==> src/rtl/time_display_driver.sv <==
// MM:SS driver for a 4-digit common-anode seven-segment display fed by a seconds count.
// Define TIME_DISPLAY_LZ_BLANK_EN to blank the minute-tens digit when it is zero.
module time_display_driver #(
  parameter int TIMER_WIDTH = 16,
  parameter int CLK_FREQ    = 100_000_000,
  parameter int SCAN_HZ     = 1000
) (
  input  logic                   clk,
  input  logic                   rst_n,
  input  logic [TIMER_WIDTH-1:0] i_current_time,
  input  logic                   i_blank,
  output logic [6:0]             o_seg,
  output logic                   o_dp,
  output logic [3:0]             o_an,
  output logic                   o_busy
);

  localparam int SCAN_DIV = CLK_FREQ / (SCAN_HZ * 4);
  localparam int PW       = (SCAN_DIV > 1) ? $clog2(SCAN_DIV) : 1;

  typedef enum logic [1:0] {S_IDLE, S_DIV60, S_TENS, S_COMMIT} state_e;

  state_e                 state_q, state_d;
  logic [TIMER_WIDTH-1:0] last_q, last_d;
  logic [TIMER_WIDTH-1:0] work_q, work_d;
  logic [6:0]             min_q, min_d, sec_q, sec_d;
  logic [3:0]             mt_q, mt_d, st_q, st_d;
  logic [3:0][3:0]        disp_q, disp_d;
  logic [1:0]             idx_q, idx_d;
  logic [PW-1:0]          presc_q, presc_d;
  logic [3:0]             an_q, an_d;
  logic [6:0]             seg_q, seg_d;
  logic                   dp_q, dp_d, busy_q, busy_d;
  logic [3:0]             digit;

  function automatic logic [6:0] seg7(input logic [3:0] d);
    case (d)
      4'd0:    seg7 = 7'b1000000;
      4'd1:    seg7 = 7'b1111001;
      4'd2:    seg7 = 7'b0100100;
      4'd3:    seg7 = 7'b0110000;
      4'd4:    seg7 = 7'b0011001;
      4'd5:    seg7 = 7'b0010010;
      4'd6:    seg7 = 7'b0000010;
      4'd7:    seg7 = 7'b1111000;
      4'd8:    seg7 = 7'b0000000;
      4'd9:    seg7 = 7'b0010000;
      default: seg7 = 7'h7F;
    endcase
  endfunction

  // NOTE: every register, including the digit store, is reset so a mid-conversion reset leaves no stale state.
  // NOTE: sequential state uses non-blocking assignments so all flops update from pre-edge values.
  always_ff @(posedge clk) begin
    if (!rst_n) begin
      state_q <= S_IDLE;
      last_q  <= '0;
      work_q  <= '0;
      min_q   <= '0;
      sec_q   <= '0;
      mt_q    <= '0;
      st_q    <= '0;
      disp_q  <= '0;
      idx_q   <= '0;
      presc_q <= '0;
      an_q    <= 4'b1110;
      seg_q   <= 7'b1000000;
      dp_q    <= 1'b1;
      busy_q  <= 1'b0;
    end else begin
      state_q <= state_d;
      last_q  <= last_d;
      work_q  <= work_d;
      min_q   <= min_d;
      sec_q   <= sec_d;
      mt_q    <= mt_d;
      st_q    <= st_d;
      disp_q  <= disp_d;
      idx_q   <= idx_d;
      presc_q <= presc_d;
      an_q    <= an_d;
      seg_q   <= seg_d;
      dp_q    <= dp_d;
      busy_q  <= busy_d;
    end
  end

  // NOTE: each always_comb assigns defaults first so no path can infer a latch.
  always_comb begin
    state_d = state_q;
    case (state_q)
      S_IDLE:   if (i_current_time != last_q) state_d = S_DIV60;
      S_DIV60:  if (work_q < TIMER_WIDTH'(60) || min_q == 7'd99) state_d = S_TENS;
      S_TENS:   if (min_q < 7'd10 && sec_q < 7'd10) state_d = S_COMMIT;
      S_COMMIT: state_d = S_IDLE;
      default:  state_d = S_IDLE;
    endcase
  end

  always_comb begin
    last_d = last_q;
    work_d = work_q;
    min_d  = min_q;
    sec_d  = sec_q;
    mt_d   = mt_q;
    st_d   = st_q;
    disp_d = disp_q;
    case (state_q)
      S_IDLE: begin
        if (i_current_time != last_q) begin
          last_d = i_current_time;
          work_d = i_current_time;
          min_d  = '0;
          mt_d   = '0;
          st_d   = '0;
        end
      end
      S_DIV60: begin
        if (work_q >= TIMER_WIDTH'(60)) begin
          // Beyond 99 minutes the display pins at 99:59.
          if (min_q == 7'd99) begin
            sec_d = 7'd59;
          end else begin
            work_d = work_q - TIMER_WIDTH'(60);
            min_d  = min_q + 7'd1;
          end
        end else begin
          sec_d = 7'(work_q);
        end
      end
      S_TENS: begin
        if (min_q >= 7'd10) begin
          min_d = min_q - 7'd10;
          mt_d  = mt_q + 4'd1;
        end
        if (sec_q >= 7'd10) begin
          sec_d = sec_q - 7'd10;
          st_d  = st_q + 4'd1;
        end
      end
      S_COMMIT: disp_d = {mt_q, min_q[3:0], st_q, sec_q[3:0]};
      default: ;
    endcase
  end

  always_comb begin
    busy_d  = (state_d != S_IDLE);
    presc_d = presc_q + PW'(1);
    idx_d   = idx_q;
    if (presc_q == PW'(SCAN_DIV - 1)) begin
      presc_d = '0;
      idx_d   = idx_q + 2'd1;
    end
    digit = disp_q[idx_d];
    an_d  = ~(4'b0001 << idx_d);
    seg_d = seg7(digit);
`ifdef TIME_DISPLAY_LZ_BLANK_EN
    if (idx_d == 2'd3 && digit == 4'd0) seg_d = 7'h7F;
`endif
    dp_d = (idx_d != 2'd2);
    if (i_blank) begin
      an_d  = 4'b1111;
      seg_d = 7'h7F;
      dp_d  = 1'b1;
    end
  end

  assign o_seg  = seg_q;
  assign o_dp   = dp_q;
  assign o_an   = an_q;
  assign o_busy = busy_q;

endmodule

==> config.mk <==
export PLATFORM = ihp-sg13g2
export DESIGN_NAME = time_display_driver
export DESIGN_NICKNAME = d
export VERILOG_FILES = /design/src/rtl/time_display_driver.sv
export SDC_FILE = /design/constraint.sdc
export NUM_CORES = 1
export LEC_CHECK = 0
export ABC_AREA = 1
export BUFFER_PORTS_ARGS = -buffer_cell sg13g2_buf_2
export CAP_MARGIN = 40
export CORE_AREA = 22 22 150 204
export DETAILED_ROUTE_END_ITERATION = 12
export DIE_AREA = 0 0 172 226
export PLACE_DENSITY = 0.71
export SETUP_SLACK_MARGIN = 0.02
export SLEW_MARGIN = 10
export SYNTH_ARGS = -nofsm -noshare
export SYNTH_HDL_FRONTEND = slang
export SYNTH_SLANG_ARGS = --single-unit
==> constraint.sdc <==
create_clock -name clk -period 2.6 [get_ports clk]
set_input_delay 0.26 -clock clk [delete_from_list [all_inputs] [get_ports clk]]
set_output_delay 0.26 -clock clk [all_outputs]
set_load 0.02 [all_outputs]
==> results of run 1 <==
[stage by stage]
step / hold slack (ns) / power, µW
after floorplan: 0.259 / 2810
after global placement: 0.275 / 2930
after detailed placement: 0.282 / 2940
after CTS: 0.147 / 4340
after global routing: 0.145 / 4480
final: 0.156 / 4310
[path summary, 6_finish.rpt]
kind,start,to,slack (ns)
hold reg to reg,disp_q[12],disp_q[12],0.29
setup / recovery,work_q[3],work_q[2],0.72
hold / removal,i_current_time[8],last_q[8],0.16
setup reg to reg,work_q[3],work_q[2],0.72
[per-layer routing]
| layer | global-route usage | vias up |
|---|---|---|
| Metal5 | 0 | - |
| Metal4 | 0 | 0 |
| Metal3 | 0.0773 | 90 |
| Metal2 | 0.170 | 1908 |
| Metal1 | - | 2576 |
[critical path: stages, from the launching register on]
cell	delay (ns)
dfrbpq_1	0.20
nand2_2	0.06
nor3_2	0.05
nor3_2	0.09
nand4_1	0.24
nor3_2	0.19
nand4_1	0.25
nand3_1	0.11
buf_1	0.18
buf_1	0.18
nand3_1	0.12
a21oi_2	0.08
[cell families after synthesis]
logic type | count (synthesis) | share of synthesized area
flops | 101 | 0.488
simple gates | 309 | 0.256
other cells | 1 | 0.000716
xor+xnor | 27 | 0.0387
buf+inv | 128 | 0.0811
compound gates | 142 | 0.135
[Yosys cell counts (all sizes together) (7+ instances only)]
cell	number
o21ai	53
inv	99
nor2	94
nand3	41
xnor2	25
dfrbpq	101
nand4	7
a22oi	9
nor2b	16
buf	29
nor3	28
nand2b	19
a21oi	78
nand2	102
[flip-flops by register name (all words and copies together), names as in the netlist]
signal and flops:
disp_q 16, last_q 16, work_q 16, presc_q 15, min_q 7, o_seg 7
sec_q 7, mt_q 4, o_an 4, st_q 4, idx_q 2, state_q 2
o_busy 1
[layout make-up]
cell class	instances	area, µm²
Timing Repair Buffer	68	550
Inverter	99	546
Clock buffer	17	749
Tie cell	101	733
Fill cell	1335	10700
Sequential cell	101	4950
Multi-Input combinational cell	478	4350
Clock inverter	11	59.9
[power by group]
| group | internal, µW | total [µW] | switching, µW |
|---|---|---|---|
| registers | 2280 | 2350 | 68.5 |
| logic | 216 | 573 | 357 |
| clock network | 934 | 1390 | 458 |
| total | 3430 | 4310 | 883 |
==> impl_metrics.csv, run 1 <==
group,metric,value,unit
cts,htree_levels,4,
grt,overflow,0,
run_status,status,"finished with violations",
power_and_ir_drop,p_per_area,361,nW/µm²
sta,setup_viol,0,
cts,cts_hold_buf,0,
logic_synthesis,synth_area_leaders,"dfrbpq_1, nand2_1, nor2_1",
logic_synthesis,synthFlopType,"dfrbpq_1",
logic_synthesis,synth_cells,708,
sta,fmax,532,MHz
worst_hold_path,hp-class,"in2reg",
cts,cts.sinks,101,
power_and_ir_drop,max-vdd-ir-drop,7.61,mV
finish,syn_to_final_growth,17.9,%
sta,setup_ws,0.721,ns
sta,slew_viol_final,0,
placed_design,dp_cells,847,
die,die_area,38900,µm²
setup_path,crit_arrival,2.05,ns
die,rows,47,
worst_hold_path,hold_depth,3,
logic_synthesis,yosysTopAreaCell,"dfrbpq_1",
die,die_x,172,µm
sta,rsz0062_at_grt,"false",
cts,root_buffer,"buf_8",
grt,antenna_found_initial,0,
sta,drv_fanout,1,
route,vias,4574,
route,wl_metal2,9.86,mm
cts,cts_tree,"done",
die,start_util,0.447,
setup_path,critical_path_class,"reg2reg",
route,wl_metal3,5.99,mm
die,n_tap_cell,0,
placed_design,io_buffers,31,
route,final_antenna_net_count,0,
logic_synthesis,seq_area_frac_synth,0.488,
logic_synthesis,synth_top_cell_area_share,0.488,
finish,drive_gt1_frac,0.106,
setup_path,cp-start-kind,"register",
finish,fin_util,0.526,
route,routed_wl,16.5,mm
sta,finalSetupTns,0,ns
placed_design,dp_hpwl,13.2,mm
cts,cts_resized,0,
finish,layout_common_cells,"inv_1, dfrbpq_1, tiehi, nand2_1, nor2_1",
run_status,violations,"max-fanout violations",
route,drtPass1Iterations,4,
die,die_y,226,µm
route,top_layer_used,"Metal4",
setup_path,worst_ep_required_time,2.77,ns
placed_design,gp_congestion,0.490,
run,drv_cap,0,
route,routedWlPerCell,18.8,µm
logic_synthesis,synthDistinctLibCells,29,
die,core,22700,µm²
finish,nNetsFinal,885,
finish,layout_commonest_cell,"inv_1",
sta,period_needed,1.88,ns
sta,tightest_slew,0.448,ns
cts,clockBufferDepth,2,
logic_synthesis,syn_avg_cell_area,14.3,µm²
sta,fin_skew,0.00357,ns
grt,grt_first_pass_wirelength,26.5,mm
sta,final_hold_viol_count,0,
die,ios,32,
cts,clk_pin_slew_worst_paths,0.03,ns
logic_synthesis,netlist_area,10100,µm²
route,first_iter_violations,213,
setup_path,endpoint_kind,"register",
finish,fin_cells,875,
placed_design,dpl_worst_slack,0.734,ns
sta,relSlewSlack,0.821,
route,metal4_length,612,µm
cts,postCtsSetupBuffers,0,
placed_design,place_area,11100,µm²
finish,antenna_cells,0,
logic_synthesis,synth_seq_cells,101,
grt,track_usage,0.0593,
power_and_ir_drop,static-leakage-power,0.718,µW
cts,numCtsBuffers,17,
route,drc_errors,0,
cts,clk_latency,0.30,ns
grt,grt_pass1_vias,4421,
grt,grt_max_degree,17,
sta,period_share,0.723,
logic_synthesis,synth_warnings,1,
setup_path,ff2ff_path_depth,11,
route,vias_per_cell,5.23,
finish,design_area,11900,µm²
setup_path,worst-path-max-fanout,8,
Power figures use the tool's default switching activity.
==> run 2, diff against run 1 <==
--- a/config.mk
+++ b/config.mk
@@ -5,13 +5,13 @@
 export SDC_FILE = /design/constraint.sdc
 export NUM_CORES = 1
 export LEC_CHECK = 0
-export ABC_AREA = 1
+export ABC_AREA = 0
 export BUFFER_PORTS_ARGS = -buffer_cell sg13g2_buf_2
 export CAP_MARGIN = 40
-export CORE_AREA = 22 22 150 204
+export CORE_AREA = 22 22 149 202
 export DETAILED_ROUTE_END_ITERATION = 12
-export DIE_AREA = 0 0 172 226
-export PLACE_DENSITY = 0.71
+export DIE_AREA = 0 0 171 224
+export PLACE_DENSITY = 0.73
 export SETUP_SLACK_MARGIN = 0.02
 export SLEW_MARGIN = 10
 export SYNTH_ARGS = -nofsm -noshare
==> constraint.sdc (replaced) <==
create_clock -name clk -period 1.7 [get_ports clk]
set_input_delay 0.17 -clock clk [delete_from_list [all_inputs] [get_ports clk]]
set_output_delay 0.17 -clock clk [all_outputs]
set_load 0.02 [all_outputs]
==> run 2 against run 1 <==
The run still ends with max-fanout violations unresolved; via count is 2.5% higher; sequential share of layout area is 0.22 points higher; critical path depth is 2 lower; final cell count is 7.0% lower; largest power group unchanged; cell area is 0.38% lower; clock power is 53% higher; wire length is 3.8% higher; clock skew is 0.0045 ns higher; sequential power is 49% higher; utilization is 0.20 points higher; total power is 49% higher; critical path type unchanged.
==> impl_metrics.csv, run 2 <==
group,metric,value,unit
die,ios,32,
grt,grt_pass1_vias,4420,
die,start_util,0.438,
finish,fin_cells,814,
finish,layout_commonest_cell,"tiehi",
power_and_ir_drop,switching_share,0.199,
logic_synthesis,synthFlopType,"dfrbpq_1",
die,rows,47,
logic_synthesis,syn_avg_cell_area,15.6,µm²
grt,antenna_found_initial,0,
sta,setup_ws,0.0319,ns
worst_hold_path,hp-class,"in2reg",
sta,fin_skew,0.00806,ns
grt,grt_first_pass_wirelength,27.5,mm
route,drtPass1Iterations,4,
power_and_ir_drop,sequentialPowerShare,0.546,
die,die_area,38300,µm²
grt,overflow,0,
die,core,22500,µm²
finish,top_regs,"disp_q x16, last_q x16, work_q x16",
sta,fmax,599,MHz
power_and_ir_drop,static-leakage-power,0.720,µW
sta,period_needed,1.67,ns
logic_synthesis,yosysTopAreaCell,"dfrbpq_1",
finish,nNetsFinal,824,
sta,rsz0062_at_grt,"true",
logic_synthesis,synthSimpleGateAreaFrac,0.238,
finish,syn_to_final_growth,20.5,%
power_and_ir_drop,p_per_area,541,nW/µm²
run,drv_cap,0,
sta,drv_fanout,1,
logic_synthesis,synth.most_common_cell,"dfrbpq_1",
sta,setup_viol,0,
setup_path,cp_common_cell,"nand2b_1",
placed_design,gp_congestion,0.486,
route,first_iter_violations,285,
finish,drive_gt1_frac,0.0946,
setup_path,critical_path_class,"reg2reg",
setup_path,ff2ff_path_depth,9,
logic_synthesis,synth_cells,632,
power_and_ir_drop,max-vdd-ir-drop,10.2,mV
cts,cts_tree,"done",
sta,final_hold_viol_count,0,
cts,numCtsBuffers,17,
cts,htree_levels,4,
route,drc_errors,0,
route,routedWlPerCell,21.0,µm
setup_path,cpMaxStageDelayCell,"or4_1",
logic_synthesis,synth_top_cell_area_share,0.501,
placed_design,dp_cells,778,
route,vias,4690,
cts,root_buffer,"buf_8",
cts,cts_hold_buf,0,
cts,clockBufferDepth,2,
grt,grt_max_degree,17,
power_and_ir_drop,internal_power,5150,µW
sta,finalSetupTns,0,ns
sta,slew_viol_final,0,
die,die_x,171,µm
setup_path,cp-start-kind,"register",
setup_path,crit_arrival,1.84,ns
logic_synthesis,synth_compound_area_frac,0.134,
setup_path,crit_end,"o_seg[3]",
logic_synthesis,synthDistinctLibCells,35,
logic_synthesis,synthMuxAreaShare,0.0165,
grt,track_usage,0.0615,
logic_synthesis,synth_seq_cells,101,
run_status,status,"finished with violations",
die,die_y,224,µm
run_status,violations,"max-fanout violations",
setup_path,cpPeakStageDelay,0.25,ns
sta,period_share,0.981,
setup_path,r2r_start,"presc_q[4]",
power_and_ir_drop,p_clk_frac,0.330,
route,vias_per_cell,5.76,
setup_path,reg2reg_slack,0.03,ns
placed_design,dpl_worst_slack,-0.0166,ns
cts,cts.sinks,101,
route,final_antenna_net_count,0,
setup_path,r2r_end,"o_seg[3]",
finish,layout_common_cells,"tiehi, dfrbpq_1, nand2_1, a21oi_1, buf_1",
logic_synthesis,synth_warnings,1,
cts,clk_pin_slew_worst_paths,0.03,ns
setup_path,worst_ep_required_time,1.87,ns
finish,antenna_cells,0,
placed_design,io_buffers,31,
logic_synthesis,synth_area_leaders,"dfrbpq_1, a21oi_1, nand2_1",
placed_design,dp_hpwl,13.4,mm
logic_synthesis,synth_commonest_cells,"dfrbpq_1, nand2_1, a21oi_1, nor2_1, nand3_1",
sta,relSlewSlack,0.877,
logic_synthesis,synthXorXnorAreaFrac,0.0574,
sta,tightest_slew,0.308,ns
setup_path,worst-path-max-fanout,5,
power_and_ir_drop,switching_power,1280,µW
die,n_tap_cell,0,
power_and_ir_drop,combPwrFrac,0.124,
setup_path,crit_start,"presc_q[4]",
route,routed_wl,17.1,mm
logic_synthesis,synth_comb_area_leader,"simple AND/OR/NAND/NOR gates",
setup_path,endpoint_kind,"register",
logic_synthesis,seq_area_frac_synth,0.501,
logic_synthesis,netlist_area,9870,µm²
cts,clk_latency,0.30,ns
setup_path,cp_cell_sequence,"nand2b_1 > or4_1 > nor2_2 > mux2_2 > a221oi_1 > buf_2 > nand2b_1 > mux2_1 > a21oi_2",
[run 2: changes by cell type after synthesis, sizes merged, moves of 7 or more]
cell	delta
nor3	-17
mux2	+9
inv	-74
nor2	-37
nand2	-7
nor2b	-9
or2	+13
and2	+9
xor2	+9
buf	+17
o21ai	-27
a221oi	+13
[run 2: cells by family (layout without fill, tap and decap cells)]
kind of cell | after synthesis | count (layout)
and+or+nand+nor | 278 | 278
AOI/OAI and AO/OA | 133 | 133
DFF | 101 | 101
buffers and inverters | 71 | 153
xor gates and xnor gates | 39 | 39
muxes | 9 | 9
other | 1 | 101
[run 2: how the worst min path moves through the flow]
| stage | start | to | slack [ns] | cells after the start |
|---|---|---|---|---|
| 5_1_grt | i_current_time[2] | last_q[2] | 0.03 | 3 |
| 4_1_cts | i_current_time[10] | last_q[10] | 0.04 | 3 |
| 6_report | i_current_time[2] | last_q[2] | 0.06 | 3 |
| 2_1_floorplan | presc_q[0] | presc_q[0] | 0.27 | 1 |
| 3_3_place_gp | presc_q[0] | presc_q[0] | 0.28 | 1 |
| 3_5_place_dp | sec_q[6] | sec_q[6] | 0.29 | 1 |
[run 2: stage by stage]
| stage | hold WS (ns) | cell area (µm²) | util | power [µW] |
|---|---|---|---|---|
| finish | 0.0575 | 11900 | 0.528 | 6430 |
| global route | 0.0316 | 11900 | 0.528 | 6680 |
| CTS | 0.0360 | 11800 | 0.523 | 6460 |
| detailed placement | 0.290 | 11000 | 0.487 | 4310 |
| global placement | 0.279 | 11000 | 0.487 | 4290 |
| floorplan | 0.267 | 10600 | - | 4070 |
[run 2: per-layer routing]
metal	track usage	wire length (µm)	vias up
Metal5	0	0	-
Metal4	0.00162	675	0
Metal3	0.0783	6210	138
Metal2	0.177	10200	2082
Metal1	-	-	2470
[run 2: critical path, delay by kind of cell, from the launching register on]
family | cells | cell delay, ns
AO/OA/AOI/OAI | 2 | 0.32
buffers and inverters | 1 | 0.17
flip-flops | 1 | 0.19
multiplexers | 2 | 0.36
AND/OR/NAND/NOR | 4 | 0.50
[run 2: power by group through the flow]
stage / Sequential, µW / Clock, µW / Combinational (µW)
6_report: 3510 / 2130 / 795
5_1_grt: 3530 / 2270 / 886
4_1_cts: 3510 / 2170 / 780
3_5_place_dp: 3540 / 0 / 774
3_3_place_gp: 3530 / 0 / 752
2_1_floorplan: 3510 / 0 / 563
[run 2: cell type report]
cell class                 instances  area (µm²)
clock buffer                      17         749
clock inverter                    11        59.9
fill                            1285       10600
inverter                          25         136
multi-input combinational        459        4440
sequential                       101        4960
tie                              101         733
timing repair buffer             100         820
[run 2: repair_timing]
action / 4_1_cts / 5_1_grt
setup buffers: 1 / 7
resized for setup: 3 / 17
pin swaps: 1 / 10
endpoints found under the setup margin: 3 / 34
==> run 3, diff against run 2 <==
--- a/config.mk
+++ b/config.mk
@@ -8,10 +8,10 @@
 export ABC_AREA = 0
 export BUFFER_PORTS_ARGS = -buffer_cell sg13g2_buf_2
 export CAP_MARGIN = 40
-export CORE_AREA = 22 22 149 202
+export CORE_AREA = 22 22 139 188
 export DETAILED_ROUTE_END_ITERATION = 12
-export DIE_AREA = 0 0 171 224
-export PLACE_DENSITY = 0.73
+export DIE_AREA = 0 0 161 210
+export PLACE_DENSITY = 0.83
 export SETUP_SLACK_MARGIN = 0.02
 export SLEW_MARGIN = 10
 export SYNTH_ARGS = -nofsm -noshare
==> run 3 against run 2 <==
The flow still finishes with violations (max-fanout violations); worst hold slack gained 0.0068 ns; count of clock-buffer cells in the layout unchanged; clock power about the same; combinational power up 2%; non-clock buffer count is 21 higher; sequential cell count is the same; worst setup slack got worse by 0.022 ns; via count up 4.2%; utilization up 11 points; final cell count grew 2.6%; cell area grew 1.5%; sequential power hardly changed; critical endpoint is now idx_q[1]; largest power group unchanged.
==> impl_metrics.csv, run 3 (synthesized netlist as in run 2, its figures left out) <==
group,metric,value,unit
finish,drive_gt1_frac,0.0970,
run_status,violations,"max-fanout violations",
setup_path,crit_start,"presc_q[12]",
grt,antenna_found_initial,0,
worst_hold_path,hold_start,"i_current_time[3]",
sta,fmax,592,MHz
placed_design,dp_hpwl,13.1,mm
setup_path,worst-path-max-fanout,3,
cts,cts.sinks,101,
finish,layout_commonest_cell,"tiehi",
setup_path,endpoint_kind,"register",
power_and_ir_drop,p_per_area,534,nW/µm²
grt,grt_first_pass_wirelength,27.8,mm
setup_path,cp-start-kind,"register",
placed_design,dpl_worst_slack,-0.0181,ns
sta,setup_ws,0.0101,ns
finish,top_regs,"disp_q x16, last_q x16, work_q x16",
route,vias_per_cell,5.86,
grt,overflow,0,
sta,final_hold_viol_count,0,
die,ios,32,
grt,grt_pass1_vias,4544,
cts,cts_tree,"done",
placed_design,gp_congestion,0.521,
cts,clk_pin_slew_worst_paths,0.03,ns
cts,root_buffer,"buf_8",
worst_hold_path,hp-class,"in2reg",
die,rows,43,
sta,setup_viol,0,
route,first_iter_violations,274,
placed_design,io_buffers,31,
sta,fin_skew,0.00988,ns
sta,relSlewSlack,0.864,
finish,antenna_cells,0,
cts,numCtsBuffers,17,
finish,nFillCells,893,
sta,drv_fanout,1,
run_status,status,"finished with violations",
sta,period_needed,1.69,ns
run,drv_cap,0,
placed_design,place_area,11000,µm²
grt,track_usage,0.0698,
finish,nNetsFinal,845,
route,vias,4889,
die,n_tap_cell,0,
finish,syn_to_final_growth,22.4,%
route,drtPass1Iterations,4,
die,die_area,33800,µm²
die,core,19000,µm²
route,drc_errors,0,
sta,rsz0062_at_grt,"true",
sta,period_share,0.994,
finish,layout_common_cells,"tiehi, dfrbpq_1, nand2_1, a21oi_1, buf_1",
route,routedWlPerCell,21.4,µm
sta,tightest_slew,0.341,ns
power_and_ir_drop,max-vdd-ir-drop,11.9,mV
finish,design_area,12100,µm²
die,die_y,210,µm
route,final_antenna_net_count,0,
die,die_x,161,µm
setup_path,worst_ep_required_time,1.87,ns
grt,grt_max_degree,17,
cts,clockBufferDepth,2,
setup_path,critical_path_class,"reg2reg",
setup_path,crit_arrival,1.86,ns
route,routed_wl,17.9,mm
cts,htree_levels,4,
setup_path,r2r_start,"presc_q[12]",
power_and_ir_drop,static-leakage-power,0.506,µW
die,start_util,0.521,
cts,clk_latency,0.30,ns
sta,slew_viol_final,0,
cts,cts_hold_buf,0,
run 3: changes by cell type in the layout (fill, tap and decap cells not counted), moves of 2 or more:
cell | previous run | this run
buf_1 | 59 | 74
buf_2 | 39 | 44
dfrbpq_1 | 97 | 99
dfrbpq_2 | 4 | 2
run 3: critical path, cell delays in order, from the launching register on:
cell	delay, ns
dfrbpq_1	0.19
nand2b_1	0.09
or4_1	0.23
nor2_2	0.12
buf_1	0.10
buf_1	0.07
buf_1	0.08
buf_1	0.08
buf_1	0.07
buf_1	0.07
buf_1	0.07
buf_1	0.06
buf_1	0.09
nand2_2	0.07
xor2_1	0.12
nor2_1	0.07
run 3: report_power, final:
| part | switching (µW) | internal [µW] |
|---|---|---|
| Combinational | 502 | 305 |
| Sequential | 84.0 | 3430 |
| Clock | 706 | 1430 |
| Total | 1290 | 5160 |
run 3: metrics by stage:
stage	utilization	instances	hold WS, ns	total power, µW	setup TNS, ns
after floorplan	-	732	0.267	4070	0
final	0.637	835	0.0644	6450	0
after detailed placement	0.580	783	0.291	4320	-0.0213
after global placement	0.580	783	0.278	4290	0
after global routing	0.637	835	0.0460	6670	-0.384
after CTS	0.624	813	0.0424	6460	0
run 3: layout make-up:
class,count,area [µm²],share of cell area
flip-flops and latches,101,4950,0.410
clock inverters,11,59.9,0.00496
multi-input cells,459,4450,0.368
tie cells,101,733,0.0607
inverters,25,136,0.0113
clock buffers,17,749,0.0620
repair buffers,121,998,0.0826
run 3: per-layer routing:
metal | share of wire | routed length (µm) | GRT usage | vias up
Metal1 | - | - | - | 2516
Metal2 | 0.57 | 10200 | 0.199 | 2158
Metal3 | 0.36 | 6440 | 0.0903 | 215
Metal5 | 0 | 0 | 0 | -
Metal4 | 0.068 | 1210 | 0.00307 | 0
run 3: repair_timing:
item,CTS,global route
gates resized for setup,1,17
endpoints found under the setup margin,2,17
pin swaps,1,11
setup buffers,2,23
run 3: final timing paths:
check	slack, ns	depth (start not counted)	end
min	0.06	3	last_q[3]
min reg2reg	0.30	1	presc_q[0]
max reg2reg	0.01	15	idx_q[1]
max	0.01	15	idx_q[1]
